$ cat config.mk
export PLATFORM = asap7
export DESIGN_NAME = adc_frame_transmitter
export DESIGN_NICKNAME = d
export VERILOG_FILES = /design/src/rtl/adc_frame_transmitter.sv
export SDC_FILE = /design/constraint.sdc
export NUM_CORES = 1
export LEC_CHECK = 0
export ABC_AREA = 1
export BUFFER_PORTS_ARGS = -buffer_cell BUFx2_ASAP7_75t_R
export CORE_UTILIZATION = 30
export CORNER = TC
export CTS_BUF_LIST = BUFx4_ASAP7_75t_R BUFx8_ASAP7_75t_R
export CTS_CLUSTER_DIAMETER = 5
export DETAILED_ROUTE_END_ITERATION = 8
export GPL_TIMING_DRIVEN = 0
export PLACE_DENSITY = 0.51
export SLEW_MARGIN = 20
export SYNTH_ARGS = -nofsm -noshare
export SYNTH_HDL_FRONTEND = slang
export SYNTH_SLANG_ARGS = --single-unit
$ cat constraint.sdc
# times in ps, capacitances in fF
create_clock -name tx_std_clkout -period 510 [get_ports tx_std_clkout]
set_input_delay 102 -clock tx_std_clkout [delete_from_list [all_inputs] [get_ports tx_std_clkout]]
set_output_delay 102 -clock tx_std_clkout [all_outputs]
set_load 2 [all_outputs]
$ cat src/rtl/adc_frame_transmitter.sv
// Transmit-side framer: wraps a 16-bit ADC sample stream into START/TS/payload/END link frames
// and fills every other slot with comma words on the transceiver TX parallel interface.
module adc_frame_transmitter #(
  parameter int          FRAME_LEN  = 128,
  parameter logic [15:0] START_WORD = 16'hDEAD,
  parameter logic [15:0] END_WORD   = 16'hBEEF,
  parameter logic [15:0] IDLE_WORD  = 16'hBCBC,
  parameter logic [15:0] TS_INIT    = 16'h0000,
  parameter int          IDLE_GAP   = 0
) (
  input  logic        tx_std_clkout,
  input  logic        rst_n,
  input  logic        link_ready,
  input  logic        enable,
  input  logic [15:0] sample_data,
  input  logic        sample_valid,
  output logic        sample_ready,
  input  logic        ts_load,
  input  logic [15:0] ts_load_value,
  output logic [15:0] TX_data,
  output logic [1:0]  tx_datak,
  output logic        frame_active,
  output logic        frame_start,
  output logic [15:0] time_stamp,
  output logic [15:0] underflow_cnt
);

  // state_q names the word that the next rising edge puts on TX_data.
  // state   | meaning
  // IDLE    | send comma, wait for link_ready & enable
  // START   | send START_WORD
  // TS      | send current time stamp
  // PAYLOAD | send one sample (or repeat last on underflow), FRAME_LEN-3 slots
  // END     | send END_WORD, advance time stamp
  // GAP     | send IDLE_GAP forced commas between frames
  typedef enum logic [2:0] {
    S_IDLE, S_START, S_TS, S_PAYLOAD, S_END, S_GAP
  } state_t;

  localparam logic [15:0] PAY_LAST = 16'(FRAME_LEN - 4);
  localparam logic [15:0] GAP_LAST = 16'((IDLE_GAP > 0) ? IDLE_GAP - 1 : 0);

  state_t      state_q, state_d;
  logic [15:0] cnt_q, cnt_d;
  logic [15:0] data_q, data_d;
  logic [1:0]  datak_q, datak_d;
  logic        active_q, active_d;
  logic        start_q, start_d;
  logic [15:0] last_q, last_d;
  logic [15:0] under_q, under_d;
  logic [15:0] ts_q, ts_d;
  logic        go_frame;

  assign go_frame = link_ready & enable;

  always_comb begin
    state_d      = state_q;
    cnt_d        = cnt_q;
    data_d       = IDLE_WORD;
    datak_d      = 2'b11;
    active_d     = 1'b0;
    start_d      = 1'b0;
    last_d       = last_q;
    under_d      = under_q;
    ts_d         = ts_q;
    sample_ready = 1'b0;

    if ((state_q inside {S_START, S_TS, S_PAYLOAD, S_END}) && !link_ready) begin
      // Link lost: drop the frame without END_WORD and without advancing the time stamp.
      state_d = S_IDLE;
      cnt_d   = '0;
    end else begin
      case (state_q)
        S_IDLE: begin
          if (go_frame) state_d = S_START;
        end
        S_START: begin
          data_d   = START_WORD;
          datak_d  = 2'b00;
          active_d = 1'b1;
          start_d  = 1'b1;
          state_d  = S_TS;
        end
        S_TS: begin
          data_d   = ts_q;
          datak_d  = 2'b00;
          active_d = 1'b1;
          cnt_d    = '0;
          state_d  = S_PAYLOAD;
        end
        S_PAYLOAD: begin
          sample_ready = 1'b1;
          datak_d      = 2'b00;
          active_d     = 1'b1;
          if (sample_valid) begin
            data_d = sample_data;
            last_d = sample_data;
          end else begin
            data_d  = last_q;
            under_d = (under_q == 16'hFFFF) ? under_q : under_q + 16'd1;
          end
          if (cnt_q == PAY_LAST) begin
            cnt_d   = '0;
            state_d = S_END;
          end else begin
            cnt_d = cnt_q + 16'd1;
          end
        end
        S_END: begin
          data_d   = END_WORD;
          datak_d  = 2'b00;
          active_d = 1'b1;
          ts_d     = ts_q + 16'd1;
          cnt_d    = '0;
          if (IDLE_GAP > 0) state_d = S_GAP;
          else              state_d = go_frame ? S_START : S_IDLE;
        end
        S_GAP: begin
          if (cnt_q == GAP_LAST) begin
            cnt_d   = '0;
            state_d = go_frame ? S_START : S_IDLE;
          end else begin
            cnt_d = cnt_q + 16'd1;
          end
        end
        default: state_d = S_IDLE;
      endcase
    end

    if (ts_load) ts_d = ts_load_value;
  end

  always_ff @(posedge tx_std_clkout) begin
    if (!rst_n) begin
      state_q  <= S_IDLE;
      cnt_q    <= '0;
      data_q   <= IDLE_WORD;
      datak_q  <= 2'b11;
      active_q <= 1'b0;
      start_q  <= 1'b0;
      last_q   <= '0;
      under_q  <= '0;
      ts_q     <= TS_INIT;
    end else begin
      state_q  <= state_d;
      cnt_q    <= cnt_d;
      data_q   <= data_d;
      datak_q  <= datak_d;
      active_q <= active_d;
      start_q  <= start_d;
      last_q   <= last_d;
      under_q  <= under_d;
      ts_q     <= ts_d;
    end
  end

  assign TX_data       = data_q;
  assign tx_datak      = datak_q;
  assign frame_active  = active_q;
  assign frame_start   = start_q;
  assign time_stamp    = ts_q;
  assign underflow_cnt = under_q;

endmodule

==> qor.csv, run 1 <==
metric,value,unit
Post-Syn Area per Cell,0.1263,µm²
Tot GR Track Use,6.458,%
status,"finished, final reports clean",
proportion of layout cells with a drive suffix above 1,34.71,%
# Post-CTS Setup Buffers,0,
Final setup violation count,0,
largest net degree at the start of global routing,14,
uppermost layer routed,M5,
worst-path cell chain,BUFx3 > NOR2x2 > NAND3x2 > BUFx2 > INVx1 > BUFx2,
DP Cell Count,803,
crit path DAT,276,ps
vias in the first global route,4987,
first-pass GRT wire length,2.614,mm
synthesized area,75.90,µm²
clk buf depth,2,
port bufs,86,
"Hold Vio Cnt, Final",0,
global route overflow,0,
fin crit share,74.12,%
cell depth of the worst setup path,6,
setup_tns,0,ps
Synth top area share,33.04,%
max-cap viol count,0,
hold wc startpoint,ts_load_value[10],
number of nets still failing antenna checks after routing,0,
Critical Path Most Common Cell,BUFx2,
pre-CTS WS,151.8,ps
Crit path buffers/inverters,4,
syn_nets,639,
RSZ-0062 raised after global routing,false,
CORE AREA,248.6,µm²
n_diodes,0,
synth warn,1,
worst r2r src,underflow_cnt[0],
crit-path max FO,10,
DIE AREA,320.6,µm²
Worst Reg-to-Reg Cells,8,
worst min-delay path endpoint,time_stamp[10],
pwr/cell area,5276,mW/mm²
Via Count,5208,
Routed WL per cell,2.057,µm
Worst-Skew Late Latency,66,ps
Hold Path Stages,3,
CP max stage cell,DFFHQNx1,
top post-synthesis cells by area,"DFFHQNx1 33%, NAND2x1 9.9%, NOR2x1 8.1%",
"most common cell after layout, fill and taps aside",BUFx2,
Slew Limit Fails,0,
gpl congestion,0.5342,
final worst-path setup slack,132.0,ps
Mapped Cells,601,
critical path data required time,408,ps
most frequent cells in the layout,"107 x BUFx2, 86 x DFFHQNx1, 86 x NAND2x1",
CP top delay family,buffers and inverters,
post-DP HPWL,1.337,mm
wl on M2,717,µm
CP Capture Type,primary output,
CP Class,flip-flop to primary output,
Worst Tran Pin Value,113.5,ps
Max IR drop VDD,1.516,mV
CTS buffer count,9,
die height,17.91,µm
Synth-to-Final Area Change,14.94,%
DR vias/cell,6.359,
Final #Nets,736,
hold_buf cts,0,
M3 WL post-DR,798,µm
Worst Skew,4.628,ps
reg2reg setup slack,200,ps
Fmax,2645,MHz
die width,17.91,µm
Critical Path Source Type,flip-flop,
relative slew slack,64.53,%
fin crit period,378.0,ps
Row Count,58,
root buf cell,BUFx4,
reg2reg end,underflow_cnt[4],
Starting Density,30.53,%
Worst Hold Class,primary input to flip-flop,
Synth Register Bits,86,
Non-Filler Instances,819,
CTS tree,done,
Worst path max stage delay,53,ps
"area leader, netlist",DFFHQNx1,
final hold slack,53.82,ps
Max H-tree Level,3,
# clock sinks,86,
First-pass DRT Iterations,4,
"CTS clk-pin slew, worst paths",28,ps
initial drt markers,83,
synth unique cells,38,
M4 Routed Length,102,µm
final wirelength,1.685,mm
sequential share of the synthesized area,33.04,%
Leak,75.64,nW
Residual DRC,0,
IO Pins,91,
post_cts resized,0,
# fillers,1226,
==> flip-flops by register name, summed over array words and instances (netlist names) <==
| register | count |
|---|---|
| TX_data | 16 |
| cnt_q | 16 |
| last_q | 16 |
| time_stamp | 16 |
| underflow_cnt | 16 |
| state_q | 3 |
| frame_active | 1 |
| frame_start | 1 |
| tx_datak | 1 |
==> routing by layer <==
metal,track usage [%],up-vias
M1,-,2128
M2,15.03,2791
M3,12.76,226
M4,1.424,63
M5,2.278,0
M6,0,0
M7,0,-
==> worst max-delay path by stage <==
stage	from	to	slack [ps]
2_1_floorplan	link_ready	sample_ready	189
3_3_place_gp	link_ready	sample_ready	152
3_5_place_dp	link_ready	sample_ready	152
4_1_cts	state_q[0]	sample_ready	128
5_1_grt	state_q[1]	sample_ready	119
6_report	state_q[0]	sample_ready	132
==> synth_stat cells, drive strengths merged <==
cell / instances
AND2: 30
DFFHQN: 86
NAND3: 11
NAND2: 90
AOI211: 5
AO21: 29
OA211: 18
OR3: 4
OA21: 20
XOR2: 11
XNOR2: 4
AOI21: 28
OR2: 1
AND4: 1
AO32: 1
NOR3: 15
AOI22: 6
AND3: 10
NOR2: 86
BUF: 26
AO221: 4
INV: 84
OAI22: 1
AOI221: 9
OAI21: 21
==> worst register-to-register path: stages (launching register included) <==
cell	delay (ps)
DFFHQNx1	75
NOR2x2	28
NAND2x2	28
NOR2x2	28
NAND2x2	27
NOR2x2	16
AOI21x1	55
AOI21x1	31
NOR2x2	13
==> metrics by stage <==
| step | utilization, % | instance area [µm²] | total power [mW] |
|---|---|---|---|
| after global placement | 34.41 | 85.56 | 0.3443 |
| after CTS | 35.09 | 87.25 | 0.4641 |
| final | 35.09 | 87.25 | 0.4604 |
| after global routing | 35.09 | 87.25 | 0.4755 |
| after detailed placement | 34.41 | 85.56 | 0.3453 |
| after floorplan | - | 75.90 | 0.3209 |
==> power by group <==
part           internal (mW)  switching (mW)
Combinational         0.0452          0.0695
Sequential             0.215         0.00615
Clock                 0.0540          0.0708
==> area by class of cell <==
cell class                      instances  area [µm²]  area share [%]
Sequential cell                        86       25.08           28.74
Multi-Input combinational cell        405       44.73           51.27
Timing Repair Buffer                   86       6.269           7.186
Clock inverter                          3      0.2187          0.2507
Clock buffer                           13       1.473           1.688
Tap cell                              116       3.383           3.877
Inverter                               84       3.805           4.362
Buffer                                 26       2.289           2.624
==> kinds of logic after synthesis <==
| logic type | share of synthesized area [%] |
|---|---|
| DFF | 33.04 |
| buffers and inverters | 8.029 |
| xor gates and xnor gates | 3.169 |
| AOI/OAI and AO/OA | 22.19 |
| and+or+nand+nor | 33.58 |
Power figures use the tool's default switching activity.
==> run 2, diff against run 1 <==
--- a/config.mk
+++ b/config.mk
@@ -13,7 +13,7 @@
 export CTS_CLUSTER_DIAMETER = 5
 export DETAILED_ROUTE_END_ITERATION = 8
 export GPL_TIMING_DRIVEN = 0
-export PLACE_DENSITY = 0.51
+export PLACE_DENSITY = 0.53
 export SLEW_MARGIN = 20
 export SYNTH_ARGS = -nofsm -noshare
 export SYNTH_HDL_FRONTEND = slang
==> constraint.sdc (replaced) <==
# times in ps, capacitances in fF
create_clock -name tx_std_clkout -period 320 [get_ports tx_std_clkout]
set_input_delay 64 -clock tx_std_clkout [delete_from_list [all_inputs] [get_ports tx_std_clkout]]
set_output_delay 64 -clock tx_std_clkout [all_outputs]
set_load 2 [all_outputs]
==> run 2 against run 1 <==
  * Critical path depth up 1
  * Largest cell class unchanged
  * Sequential power up 59%
  * Clock skew up 0.51 ps
  * First-iteration DRC count up 11%
==> qor.csv, run 2 (synthesis gave the netlist of run 1 again) <==
metric,value,unit,change
Worst Tran Pin Value,109.5,ps,-4.044 ps
"Hold Vio Cnt, Final",0,,unchanged
Residual DRC,0,,unchanged
"Core Util, Final",35.19,%,+0.094 points
"CTS clk-pin slew, worst paths",30,ps,+2 ps
die width,17.91,µm,unchanged
# clock sinks,86,,unchanged
proportion of layout cells with a drive suffix above 1,34.99,%,+0.28 points
final hold slack,14.19,ps,-39.62 ps
Starting Density,30.53,%,unchanged
pwr/cell area,8226,mW/mm²,+56%
Tot Pwr,0.7196,mW,+56%
crit-path max FO,9,,-1
final wirelength,1.697,mm,+0.71%
CTS buffer count,9,,unchanged
Max H-tree Level,3,,unchanged
RSZ-0062 raised after global routing,false,,
Final setup violation count,0,,unchanged
clk buf depth,2,,unchanged
Slew Limit Fails,0,,unchanged
DIE AREA,320.6,µm²,unchanged
die height,17.91,µm,unchanged
Leak,76.45,nW,+1.1%
Tot GR Track Use,6.535,%,+0.077 points
critical path data required time,383,ps,-25 ps
setup_tns,0,ps,unchanged
CP Capture Type,flip-flop,,
status,"finished, final reports clean",,
largest net degree at the start of global routing,15,,+1
CP Class,flip-flop to flip-flop,,
CTS tree,done,,
DR vias/cell,6.425,,+1.0%
Worst Hold Class,primary input to flip-flop,,
First-pass DRT Iterations,4,,unchanged
post_cts resized,0,,unchanged
Worst Skew,5.137,ps,+0.5086 ps
root buf cell,BUFx4,,
Fmax,3292,MHz,
Max IR drop VDD,2.905,mV,+92%
vias in the first global route,5180,,+3.9%
number of nets still failing antenna checks after routing,0,,unchanged
global route overflow,0,,unchanged
port bufs,86,,unchanged
fin crit share,94.93,%,
"most common cell after layout, fill and taps aside",BUFx2,,
Synth-to-Final Area Change,15.25,%,
CORE AREA,248.6,µm²,unchanged
Via Count,5281,,+1.4%
n_diodes,0,,unchanged
relative slew slack,65.79,%,+1.3 points
Final #Nets,739,,+0.41%
post-DP HPWL,1.346,mm,+0.67%
IO Pins,91,,unchanged
first-pass GRT wire length,2.676,mm,+2.4%
Routed WL per cell,2.064,µm,+0.34%
fin crit period,303.8,ps,
initial drt markers,92,,+11%
Row Count,58,,unchanged
pre-CTS WS,2.980,ps,-148.8 ps
most frequent cells in the layout,"106 x BUFx2, 86 x DFFHQNx1, 86 x NAND2x1",,
crit path DAT,367,ps,+91 ps
final worst-path setup slack,16.21,ps,-115.8 ps
gpl congestion,0.5350,,+0.15%
max-cap viol count,0,,unchanged
Critical Path Source Type,flip-flop,,
Worst-Skew Late Latency,67,ps,about the same
[run 2: final cells by class]
cell class | count | area (µm²)
well taps | 116 | 3.383
multi-input cells | 405 | 44.73
fillers | 1209 | 161.1
flip-flops and latches | 86 | 25.08
plain buffers | 25 | 2.216
repair buffers | 90 | 6.736
inverters | 84 | 3.805
clock inverters | 6 | 0.4374
clock buffers | 10 | 1.094
[run 2: worst max-delay path, cell delays in order (launching register included)]
cell      delay (ps)
DFFHQNx1          75
NOR2x2            28
NAND2x2           29
NOR2x2            28
NAND3x1           40
OAI21x1           51
NAND2x1           31
AOI21x1           15
[run 2: worst paths after layout]
kind	startpoint	endpoint	slack, ps	cells past startpoint
setup / recovery	underflow_cnt[0]	underflow_cnt[3]	16	7
hold / removal	ts_load_value[9]	time_stamp[9]	14	3
setup reg to reg	underflow_cnt[0]	underflow_cnt[3]	16	7
hold reg to reg	underflow_cnt[6]	underflow_cnt[6]	59	1
[run 2: layer usage]
layer	GRT usage, %	vias up	wire length [µm]
M6	0	0	0
M1	-	2133	-
M3	13.10	185	825
M7	0	-	0
M5	2.366	0	63
M4	1.510	61	84
M2	14.87	2902	724
[run 2: per-stage QoR]
stage / cell area [µm²] / std cells
floorplan: 75.90 / 601
global placement: 85.56 / 803
detailed placement: 85.56 / 803
CTS: 87.33 / 821
global route: 87.48 / 822
finish: 87.48 / 822
[run 2: report_power, final]
part,total [mW],internal (mW),switching (mW)
clock,0.185,0.0686,0.116
combinational,0.183,0.0727,0.110
sequential,0.352,0.342,0.00965
total,0.720,0.483,0.236
[run 2: timing repair]
item / CTS / global route
setup buffers: 3 / 1
pin swaps: 1 / 1
hold buffers: 0 / 0
endpoints found under the hold margin: 0 / 0
endpoints found under the setup margin: 1 / 8
